### src/rtl/alu_arbiter_if.sv
// Request, shared-ALU and response signals for alu_arbiter.
// slave is the arbiter's view; master is the view of the surrounding requesters, ALU and consumer.
interface alu_arbiter_if #(
  parameter int WIDTH = 32
);
  logic             req0_valid;
  logic             req0_ready;
  logic [WIDTH-1:0] req0_a;
  logic [WIDTH-1:0] req0_b;
  logic [2:0]       req0_op;

  logic             req1_valid;
  logic             req1_ready;
  logic [WIDTH-1:0] req1_a;
  logic [WIDTH-1:0] req1_b;
  logic [2:0]       req1_op;

  logic [WIDTH-1:0] alu_a;
  logic [WIDTH-1:0] alu_b;
  logic [2:0]       alu_control;
  logic [WIDTH-1:0] alu_result;

  logic             resp_valid;
  logic             resp_ready;
  logic [WIDTH-1:0] resp_result;
  logic             resp_id;
  logic             resp_err;

  modport slave (
    input  req0_valid, req0_a, req0_b, req0_op,
    output req0_ready,
    input  req1_valid, req1_a, req1_b, req1_op,
    output req1_ready,
    output alu_a, alu_b, alu_control,
    input  alu_result,
    output resp_valid, resp_result, resp_id, resp_err,
    input  resp_ready
  );

  modport master (
    output req0_valid, req0_a, req0_b, req0_op,
    input  req0_ready,
    output req1_valid, req1_a, req1_b, req1_op,
    input  req1_ready,
    input  alu_a, alu_b, alu_control,
    output alu_result,
    input  resp_valid, resp_result, resp_id, resp_err,
    output resp_ready
  );
endinterface

### src/rtl/alu_arbiter.sv
// Round-robin sharing of one external ALU between two requesters; accept at T, response valid from T+2.
// A stalled response holds RESP and blocks all new grants until resp_ready.
module alu_arbiter #(
  parameter int WIDTH = 32
) (
  input  logic         clk,
  input  logic         reset,
  alu_arbiter_if.slave bus
);

  typedef enum logic [1:0] {
    IDLE = 2'd0,
    EXEC = 2'd1,
    RESP = 2'd2
  } state_t;

  state_t           state;
  logic             last_grant;
  logic             inflight_id;
  logic [WIDTH-1:0] alu_a_q;
  logic [WIDTH-1:0] alu_b_q;
  logic [2:0]       alu_control_q;
  logic             resp_valid_q;
  logic [WIDTH-1:0] resp_result_q;
  logic             resp_id_q;
  logic             resp_err_q;

  logic grant0;
  logic grant1;

  function automatic logic op_supported(input logic [2:0] op);
    case (op)
      3'b000, 3'b001, 3'b010, 3'b011, 3'b101: op_supported = 1'b1;
      default:                                op_supported = 1'b0;
    endcase
  endfunction

  // Under contention the requester that did not win last time goes first.
  always_comb begin
    grant0 = 1'b0;
    grant1 = 1'b0;
    if (state == IDLE && !reset) begin
      if (bus.req0_valid && bus.req1_valid) begin
        grant0 = last_grant;
        grant1 = ~last_grant;
      end else begin
        grant0 = bus.req0_valid;
        grant1 = bus.req1_valid;
      end
    end
  end

  assign bus.req0_ready  = grant0;
  assign bus.req1_ready  = grant1;
  assign bus.alu_a       = alu_a_q;
  assign bus.alu_b       = alu_b_q;
  assign bus.alu_control = alu_control_q;
  assign bus.resp_valid  = resp_valid_q;
  assign bus.resp_result = resp_result_q;
  assign bus.resp_id     = resp_id_q;
  assign bus.resp_err    = resp_err_q;

  always_ff @(posedge clk) begin
    if (reset) begin
      state         <= IDLE;
      last_grant    <= 1'b1;
      inflight_id   <= 1'b0;
      alu_a_q       <= '0;
      alu_b_q       <= '0;
      alu_control_q <= 3'b000;
      resp_valid_q  <= 1'b0;
      resp_result_q <= '0;
      resp_id_q     <= 1'b0;
      resp_err_q    <= 1'b0;
    end else begin
      case (state)
        IDLE: begin
          if (grant0 || grant1) begin
            alu_a_q       <= grant1 ? bus.req1_a  : bus.req0_a;
            alu_b_q       <= grant1 ? bus.req1_b  : bus.req0_b;
            alu_control_q <= grant1 ? bus.req1_op : bus.req0_op;
            inflight_id   <= grant1;
            last_grant    <= grant1;
            state         <= EXEC;
          end
        end
        EXEC: begin
          // Unsupported codes return zero regardless of what the ALU drives.
          if (op_supported(alu_control_q)) begin
            resp_result_q <= bus.alu_result;
            resp_err_q    <= 1'b0;
          end else begin
            resp_result_q <= '0;
            resp_err_q    <= 1'b1;
          end
          resp_id_q    <= inflight_id;
          resp_valid_q <= 1'b1;
          state        <= RESP;
        end
        RESP: begin
          if (resp_valid_q && bus.resp_ready) begin
            resp_valid_q <= 1'b0;
            state        <= IDLE;
          end
        end
        default: state <= IDLE;
      endcase
    end
  end

  a_one_ready: assert property (@(posedge clk) !(bus.req0_ready && bus.req1_ready));

  a_resp_stable: assert property (@(posedge clk) disable iff (reset)
    (resp_valid_q && !bus.resp_ready) |=>
      (resp_valid_q && $stable(resp_result_q) && $stable(resp_id_q) && $stable(resp_err_q)));

  a_ready_only_idle: assert property (@(posedge clk)
    (bus.req0_ready || bus.req1_ready) |-> (state == IDLE));

endmodule

### src/flat_wrapper.sv
// flat-port wrapper written by rule: the top's interface ports become plain ports
module alu_arbiter_flat 
#(
  parameter int WIDTH = 32
)
  (clk, reset, bus_req0_valid, bus_req0_a, bus_req0_b, bus_req0_op, bus_req0_ready, bus_req1_valid, bus_req1_a, bus_req1_b, bus_req1_op, bus_req1_ready, bus_alu_a, bus_alu_b, bus_alu_control, bus_alu_result, bus_resp_valid, bus_resp_result, bus_resp_id, bus_resp_err, bus_resp_ready);
  alu_arbiter_if #(.WIDTH(WIDTH)) bus_i ();
  input  logic clk;
  input  logic reset;
  input wire logic [$bits(bus_i.req0_valid)-1:0] bus_req0_valid;
  input wire logic [$bits(bus_i.req0_a)-1:0] bus_req0_a;
  input wire logic [$bits(bus_i.req0_b)-1:0] bus_req0_b;
  input wire logic [$bits(bus_i.req0_op)-1:0] bus_req0_op;
  output wire logic [$bits(bus_i.req0_ready)-1:0] bus_req0_ready;
  input wire logic [$bits(bus_i.req1_valid)-1:0] bus_req1_valid;
  input wire logic [$bits(bus_i.req1_a)-1:0] bus_req1_a;
  input wire logic [$bits(bus_i.req1_b)-1:0] bus_req1_b;
  input wire logic [$bits(bus_i.req1_op)-1:0] bus_req1_op;
  output wire logic [$bits(bus_i.req1_ready)-1:0] bus_req1_ready;
  output wire logic [$bits(bus_i.alu_a)-1:0] bus_alu_a;
  output wire logic [$bits(bus_i.alu_b)-1:0] bus_alu_b;
  output wire logic [$bits(bus_i.alu_control)-1:0] bus_alu_control;
  input wire logic [$bits(bus_i.alu_result)-1:0] bus_alu_result;
  output wire logic [$bits(bus_i.resp_valid)-1:0] bus_resp_valid;
  output wire logic [$bits(bus_i.resp_result)-1:0] bus_resp_result;
  output wire logic [$bits(bus_i.resp_id)-1:0] bus_resp_id;
  output wire logic [$bits(bus_i.resp_err)-1:0] bus_resp_err;
  input wire logic [$bits(bus_i.resp_ready)-1:0] bus_resp_ready;
  assign bus_i.req0_valid = bus_req0_valid;
  assign bus_i.req0_a = bus_req0_a;
  assign bus_i.req0_b = bus_req0_b;
  assign bus_i.req0_op = bus_req0_op;
  assign bus_req0_ready = bus_i.req0_ready;
  assign bus_i.req1_valid = bus_req1_valid;
  assign bus_i.req1_a = bus_req1_a;
  assign bus_i.req1_b = bus_req1_b;
  assign bus_i.req1_op = bus_req1_op;
  assign bus_req1_ready = bus_i.req1_ready;
  assign bus_alu_a = bus_i.alu_a;
  assign bus_alu_b = bus_i.alu_b;
  assign bus_alu_control = bus_i.alu_control;
  assign bus_i.alu_result = bus_alu_result;
  assign bus_resp_valid = bus_i.resp_valid;
  assign bus_resp_result = bus_i.resp_result;
  assign bus_resp_id = bus_i.resp_id;
  assign bus_resp_err = bus_i.resp_err;
  assign bus_i.resp_ready = bus_resp_ready;
  alu_arbiter #(.WIDTH(WIDTH)) u_core (.clk(clk), .reset(reset), .bus(bus_i));
endmodule
### config.mk
export PLATFORM = ihp-sg13g2
export DESIGN_NAME = alu_arbiter_flat
export DESIGN_NICKNAME = d
export VERILOG_FILES = /design/src/rtl/alu_arbiter_if.sv /design/src/rtl/alu_arbiter.sv /design/src/flat_wrapper.sv
export SDC_FILE = /design/constraint.sdc
export NUM_CORES = 1
export LEC_CHECK = 0
export BUFFER_PORTS_ARGS = -buffer_cell sg13g2_buf_4
export CORE_ASPECT_RATIO = 1.1
export CORE_UTILIZATION = 52
export CTS_CLUSTER_SIZE = 5
export DETAILED_ROUTE_END_ITERATION = 12
export MAX_ROUTING_LAYER = Metal4
export PLACE_DENSITY = 0.88
export SETUP_SLACK_MARGIN = 0.15
export SLEW_MARGIN = 20
export SYNTH_ARGS = -nofsm -noshare
export SYNTH_HDL_FRONTEND = slang
export SYNTH_SLANG_ARGS = --single-unit
### constraint.sdc
create_clock -name clk -period 2.3 [get_ports clk]
set_input_delay 0.345 -clock clk [delete_from_list [all_inputs] [get_ports clk]]
set_output_delay 0.345 -clock clk [all_outputs]
set_load 0.05 [all_outputs]
[Word level (Yosys, flattened, before mapping)]
Index checks and enable logic that the tools add are counted.
Storage, ports and cells
  logic and storage cells: 48
  bits in registers: 106
Operators by class
  bitwise gates (word level): 1
  reductions and logical operators: 12
  mux-type cells: 17
  equality and inequality tests: 8
Operator list (number)
  $mux W32: 3
  $mux W1: 9
  $eq A3 B2 Y1 const B: 2
  $pmux W2 S3: 1
  $reduce_and A2 Y1: 3
  $reduce_or A5 Y1: 1
  $mux W2: 2
  $eq A3 B1 Y1 const B: 1
  $eq A3 B3 Y1 const B: 1
  $logic_and A1 B1 Y1: 3
  $logic_not A3 Y1: 1
  $mux W3: 1
  $eq A2 B1 Y1 const B: 1
  $eq A2 B2 Y1 const B: 1
  $logic_not A2 Y1: 1
  $ne A2 B1 Y1 const B: 1
  $ne A2 B2 Y1 const B: 1
  $pmux W1 S2: 1
  $reduce_bool A2 Y1: 1
  $logic_not A1 Y1: 1
  $logic_or A1 B1 Y1: 1
  $not A1 Y1: 1

[Depth between registers and ports, before layout]
Gate-level depths: netlist (run 1).
  depth in word-level cells: 6
  gate-level depth with buffers: 8

[Worst setup path after synthesis (run 1)]
OpenSTA, ideal clock, no wires.
  kind: input to output
  start: input port reset
  end: output port bus_req0_ready
  path buffers: 2
  data required time: 1.955 ns
  arrival: 1.027 ns
  stages: 5
  setup slack: 0.928 ns
  cell sequence: buf_4 > inv_2 > buf_1 > o21ai_1 > nor2_1
On the way
  cells in the longest elaborated chain, start to end: 3
Ends and longest elaborated chain
  from (decl): line flat_wrapper.sv:9  | input logic reset;
  $logic_not A1 Y1: line alu_arbiter.sv:42  | if (state == IDLE && !reset) begin
  $logic_and A1 B1 Y1: line alu_arbiter.sv:42
  $mux W1: line alu_arbiter.sv:42
  to (decl): line flat_wrapper.sv:14  | output wire logic [$bits(bus_i.req0_ready)-1:0] bus_req0_ready;
No other way between the ends.

[Final worst setup path (run 1)]
  start: input port reset
  end: output port bus_req1_ready
On the way
  cells in the longest elaborated chain, start to end: 3
Ends and longest elaborated chain
  $logic_not A1 Y1: line alu_arbiter.sv:42
  $logic_and A1 B1 Y1: line alu_arbiter.sv:42
  $mux W1: line alu_arbiter.sv:42
  to (decl): line flat_wrapper.sv:19  | output wire logic [$bits(bus_i.req1_ready)-1:0] bus_req1_ready;
No other way between the ends.

==> results of run 1 <==
==> flip-flops by register name, summed over array words and instances, names as in the netlist <==
register,flops
u_core.bus.resp_valid,1
u_core.last_grant,1
u_core.bus.resp_err,1
u_core.state,2
u_core.bus.resp_id,1
u_core.bus.alu_a,32
u_core.inflight_id,1
u_core.bus.alu_control,3
u_core.bus.resp_result,32
u_core.bus.alu_b,32
==> path summary, 6_finish.rpt <==
path                                   startpoint                                endpoint
setup reg to reg     u_core.state[0]$_SDFFE_PP0P_  u_core.bus.resp_result[1]$_SDFFE_PP0P_
hold reg to reg   u_core.inflight_id$_SDFFE_PP0P_         u_core.inflight_id$_SDFFE_PP0P_
setup / recovery                            reset                          bus_req1_ready
hold / removal                      bus_req0_b[2]        u_core.bus.alu_b[2]$_SDFFE_PP0P_
==> synthesized netlist by cell type (all sizes together) <==
cell      n  area [µm²]
and2      1       9.072
nand3     2       18.14
nor3      1       9.072
a21oi   138        1530
buf      48       883.6
nand2b    2       18.14
nor2b     1       9.072
o21ai    71       644.1
dfrbpq  106        5193
nor2     37       272.2
inv       5       63.50
tiehi     1       7.258
mux2      1       18.14
nand3b    1       12.70
a22oi    33       358.0
nand2    71       515.3
or3       1       12.70
or2       1       9.072
==> logic make-up (layout without fill, tap and decap cells) <==
kind of cell | Yosys count | after routing
AND/OR/NAND/NOR | 118 | 118
multiplexers | 1 | 1
buffers and inverters | 53 | 368
flip-flops | 106 | 106
other | 1 | 106
AO/OA/AOI/OAI | 242 | 242
==> final cells by class <==
class                      count  area share (%)
clock buffer                  17           5.097
clock inverter                 6          0.2222
inverter                       5          0.4320
multi-input combinational    361           23.38
sequential                   106           35.32
tie                          106           5.233
timing repair buffer         340           30.31
==> worst min-delay path, stage by stage <==
cell and delay (ns):
buf_4 0.06, nand2_1 0.03, a21oi_1 0.05
==> metrics by stage <==
stage                     total power, mW  area (µm²)  utilization, %  setup WS [ns]  hold WS [ns]
final                               5.350       14700           81.40         0.7023        0.2053
after global placement              3.752       13920           77.07         0.6050        0.2952
after global routing                5.515       14700           81.40         0.5508        0.1501
after detailed placement            3.778       13920           77.07         0.5310        0.3074
after CTS                           5.362       14700           81.40         0.6778        0.1965
after floorplan                     3.396       10350               -         0.9276        0.2818
==> power breakdown <==
| group | internal [mW] | switching (mW) |
|---|---|---|
| sequential | 2.70 | 0.0694 |
| combinational | 0.401 | 0.605 |
| clock | 1.05 | 0.523 |
==> layer usage <==
metal / track usage [%] / routed length (µm) / vias to the layer above
Metal5: - / 0 / -
Metal4: 0.4023 / 1003 / 0
Metal3: 18.77 / 11950 / 158
Metal2: 31.52 / 14330 / 2439
Metal1: - / - / 2639
==> summary.md, run 1 <==
| Metric | Value |
|---|---|
| Synth Area per Inst | 18.39 µm² |
| WHS Path Cells | 3 |
| Layout area overhead | 53.39% |
| CTS tree | done |
| Final WL | 27280 µm |
| Most common cell after layout, fill and taps aside | buf_4 |
| Layout Skew | roughly 0.023 ns |
| FF-to-FF path depth | 6 |
| Min Tclk post-route | 1.598 ns |
| Sequential Area | 5193 µm² |
| Peak VDD IR | 0.004073 V |
| Vias in the first global route | 5510 |
| Worst path depth | 7 |
| Worst-skew pair later-pin latency | 0.31 ns |
| DRC Markers | 0 |
| Most frequent cells in the layout | buf_4 (274), dfrbpq_1 (106), tiehi (106), a21oi_1 (87) |
| # nets final | 1108 |
| Mapped cell area | about 9600 µm² |
| Crit end category | output port |
| Die Area | roughly 30000 µm² |
| Clock transition at path regs | 0.03 ns |
| P_leak | 354.8 nW |
| Final period util | a little over two thirds |
| Detail Route Antenna Nets | 0 |
| # rows | 37 |
| Routed len/inst | 28.99 µm |
| Crit path largest cell delay | 0.18 ns |
| H-tree depth | 4 |
| Worst EP arrival | approximately 1.3 ns |
| Drt pass-1 iters | 4 |
| Largest family of logic cells by synthesized area | compound AO/OA/AOI/OAI gates |
| Worst Hold Class | primary input to flip-flop |
| Post-synthesis mux area share | less than 1% |
| Achievable Freq | 625.9 MHz |
| Inserted Diodes | 0 |
| Max FO, Critical Path | 7 |
| Fraction of the mapped netlist area in simple logic gates | 9.240% |
| CP delay by family, top | buffers and inverters |
| Total GRT Usage | 17.05% |
| Final Max Slew Viols | 0 |
| Crit path launch type | primary input |
| Xor and xnor fraction of the mapped netlist area | 0% |
| Via density | 5.564 |
| CTS buffer count | 17 |
| Crit path kind | primary input to output port |
| Chip height | 177.4 µm |
| Cells after synthesis | 521 |
| Die X | ~160 µm |
| Core area | 18060 µm² |
| Pwr dens | ~360 nW/µm² |
| Initial DRC count | 336 |
| Hold buffers post-CTS | 0 |
| Fillers | 695 |
| GRT Residual Overflow | 0 |
| Inst Count DP | 918 |
| Final Hold Viols | 0 |
| Multi-input gate area | 3436 µm² |
| Initial antenna violation count | 0 |
| Pin count of the biggest net entering global routing | 17 |
| GP Congestion | 0.8028 |
| Detail Placement HPWL | 21870 µm |
| YS warnings | 1 |
| Synth unique cells | 27 |
| Max-Cap Viols | 0 |
| First-pass GRT wire length | 40180 µm |
| WP data required | 1.96 ns |
| Ordered list of cells on the worst path | buf_4, buf_1, a21oi_1, nand3_1, inv_4, buf_1, buf_4 |
| Seq/Total Area, Yosys | a little over half |
| Measured slew at the worst slew-check pin | 0.3545 ns |
| CTS sink cnt | 106 |
| Worst path buffer plus inverter count | 5 |
| Final non-filler cell total | 941 |
| Max-fanout violation count | 1 |
| Share of cells above drive strength 1 | between 30 and 40% |
| Critical-path cell with the highest stage delay | buf_1 |
| Compound-Gate Fraction of Synth Area | 26.42% |
| # Taps | 0 |
| Clock root buffer master | buf_8 |
| Unrepaired setup endpoints after global routing | false |
| Via Count | around 5200 |
| Initial Utilization | 53.07% |
| Slew headroom | between 80% and 90% |
| Setup TNS | 0 ns |
| # setup viols final | 0 |
| Post-cts sizing count | 0 |
| Clock buffer depth | 2 |
| Post-CTS setup buffer count | 0 |
| Ports | 275 |
| Failing checks | max-fanout violations |
| Port bufs | 274 |
| Status | finished with violations |
| Register bit count reported by yosys | 106 |
| R2R setup slack | 0.76 ns |
Power figures use the tool's default switching activity.
==> run 2: changes to the inputs <==
CORE_UTILIZATION = 48   (was 52)
PLACE_DENSITY = 0.82   (was 0.88)
clock period = 1.6 ns   (was 2.3 ns; I/O delays follow)
==> run 2 against run 1 <==
- the flow still finishes with violations (max-fanout violations)
- clock power is 45% higher
- worst hold slack worse by 0.096 ns
- non-clock buffer count is 9 higher
- worst setup slack worse by 0.52 ns
- global-route usage is 1.5 points lower
- first-iteration DRC count is 13% lower
- critical path depth is 2 lower
- sequential share of layout area is 0.30 points lower
- design area is 0.85% higher
- register-to-register slack worse by 0.52 ns
- largest power group unchanged
==> summary.md, run 2 (synthesis gave the netlist of run 1 again) <==
| Metric | Value |
|---|---|
| Clock root buffer master | buf_8 |
| Worst Hold Class | primary input to flip-flop |
| Share of cells above drive strength 1 | approximately 38% |
| Status | finished with violations |
| Failing checks | max-fanout violations |
| Clock buffer depth | 2 |
| # nets final | 1117 |
| Metal3 wire len | 11800 µm |
| Drt pass-1 iters | 5 |
| Pin count of the biggest net entering global routing | 17 |
| Setup TNS | 0 ns |
| Crit path kind | flip-flop to output port |
| Initial Utilization | 49.64% |
| Slew headroom | 89.47% |
| Most frequent cells in the layout | buf_4 (276), dfrbpq_1 (106), tiehi (106), a21oi_1 (87) |
| Final Max Slew Viols | 0 |
| First-pass GRT wire length | approximately 39000 µm |
| Inserted Diodes | 0 |
| GRT Residual Overflow | 0 |
| Worst-skew pair later-pin latency | 0.29 ns |
| Via density | approximately 5.3 |
| WP data required | 1.36 ns |
| Initial DRC count | 294 |
| Final period util | 88.67% |
| # Taps | 0 |
| Initial antenna violation count | 0 |
| Max-Cap Viols | 0 |
| Sequential Area | 5193 µm² |
| Crit end category | output port |
| Unrepaired setup endpoints after global routing | true |
| Routed len/inst | around 28 µm |
| Core area | 19310 µm² |
| Layout Skew | 0.004431 ns |
| Wire length on Metal2 | about 14000 µm |
| Measured slew at the worst slew-check pin | between 0.2 and 0.3 ns |
| Fillers | 797 |
| Final Hold Viols | 0 |
| Crit path launch type | flip-flop |
| CTS buffer count | 17 |
| Peak VDD IR | between 0.005 and 0.006 V |
| Port bufs | between 200 and 300 |
| DRC Markers | 0 |
| Routed wl Metal4 | 664 µm |
| Chip height | ~180 µm |
| Total GRT Usage | 15.56% |
| Clock transition at path regs | 0.03 ns |
| Die X | 169.7 µm |
| Vias in the first global route | 5487 |
| Final WL | around 26000 µm |
| GP Congestion | 0.7760 |
| Most common cell after layout, fill and taps aside | buf_4 |
| # rows | 38 |
| Via Count | 5063 |
| Worst EP arrival | 1.18 ns |
| Detail Placement HPWL | between 20000 and 25000 µm |
| H-tree depth | 4 |
| Max-fanout violation count | 1 |
| Die Area | 31090 µm² |
| Achievable Freq | around 700 MHz |
| P_leak | around 430 nW |
| Ports | around 280 |
| Max FO, Critical Path | 7 |
| Min Tclk post-route | 1.419 ns |
| CTS sink cnt | 106 |
| Multi-input gate area | 3438 µm² |
| Layout area overhead | 54.70% |
| Pwr dens | 519.8 nW/µm² |
| Power Total | between 7 and 8 mW |
| # setup viols final | 0 |
| Detail Route Antenna Nets | 0 |
| CTS tree | done |
[run 2: cell types whose count changed in the layout (fill, tap and decap cells not counted)]
cell and change:
buf_2 +15, buf_8 +1, or3_2 +1, or3_1 -1, buf_4 +2, buf_1 -9
[run 2: what timing repair did]
item / CTS / global route
pin swaps: 1 / 1
setup buffers: 1 / 0
hold buffers: 0 / 0
setup endpoints to repair: 10 / 9
resized for setup: 2 / 1
[run 2: final cells by class]
type,count,area share [%]
Sequential cell,106,35.03
Timing Repair Buffer,349,30.89
Multi-Input combinational cell,361,23.19
Tie cell,106,5.189
Clock buffer,17,5.054
Inverter,5,0.4283
Clock inverter,6,0.2203
[run 2: path summary, 6_finish.rpt]
check	start	endpoint	slack, ns	depth (start not counted)
worst max-delay path	u_core.state[0]$_SDFFE_PP0P_	bus_req1_ready	0.18	5
worst min-delay path	bus_req0_a[15]	u_core.bus.alu_a[15]$_SDFFE_PP0P_	0.11	3
worst max register to register	u_core.state[0]$_SDFFE_PP0P_	u_core.bus.alu_a[5]$_SDFFE_PP0P_	0.24	8
worst min register to register	u_core.bus.resp_err$_SDFFE_PP0P_	u_core.bus.resp_err$_SDFFE_PP0P_	0.31	2
[run 2: metrics by stage]
step	instances	util [%]	instance area (µm²)	hold WS (ns)	setup slack [ns]
5_1_grt	950	76.80	14830	0.08597	0.1085
3_5_place_dp	927	72.71	14040	0.3043	-0.1259
3_3_place_gp	925	72.63	14020	0.2922	0.2505
6_report	950	76.80	14830	0.1090	0.1812
4_1_cts	951	76.82	14830	0.09182	0.1662
2_1_floorplan	626	-	10350	0.2818	0.4376
[run 2: worst max-delay path, cell delays in order, from the launching register on]
cell      delay, ns
dfrbpq_1       0.22
nor2_2         0.09
nand3_1        0.16
inv_4          0.09
buf_1          0.16
buf_4          0.17
[run 2: layer usage]
layer	global-route usage, %	vias to the layer above	share of wire (%)
Metal3	17.92	105	45
Metal4	0.1014	0	2.5
Metal5	-	-	0
Metal2	28.00	2305	53
Metal1	-	2653	-
[run 2: where the power goes]
group	internal, mW	switching, mW	total (mW)
clock network	1.51	0.766	2.27
logic	0.593	0.858	1.45
registers	3.88	0.0966	3.98
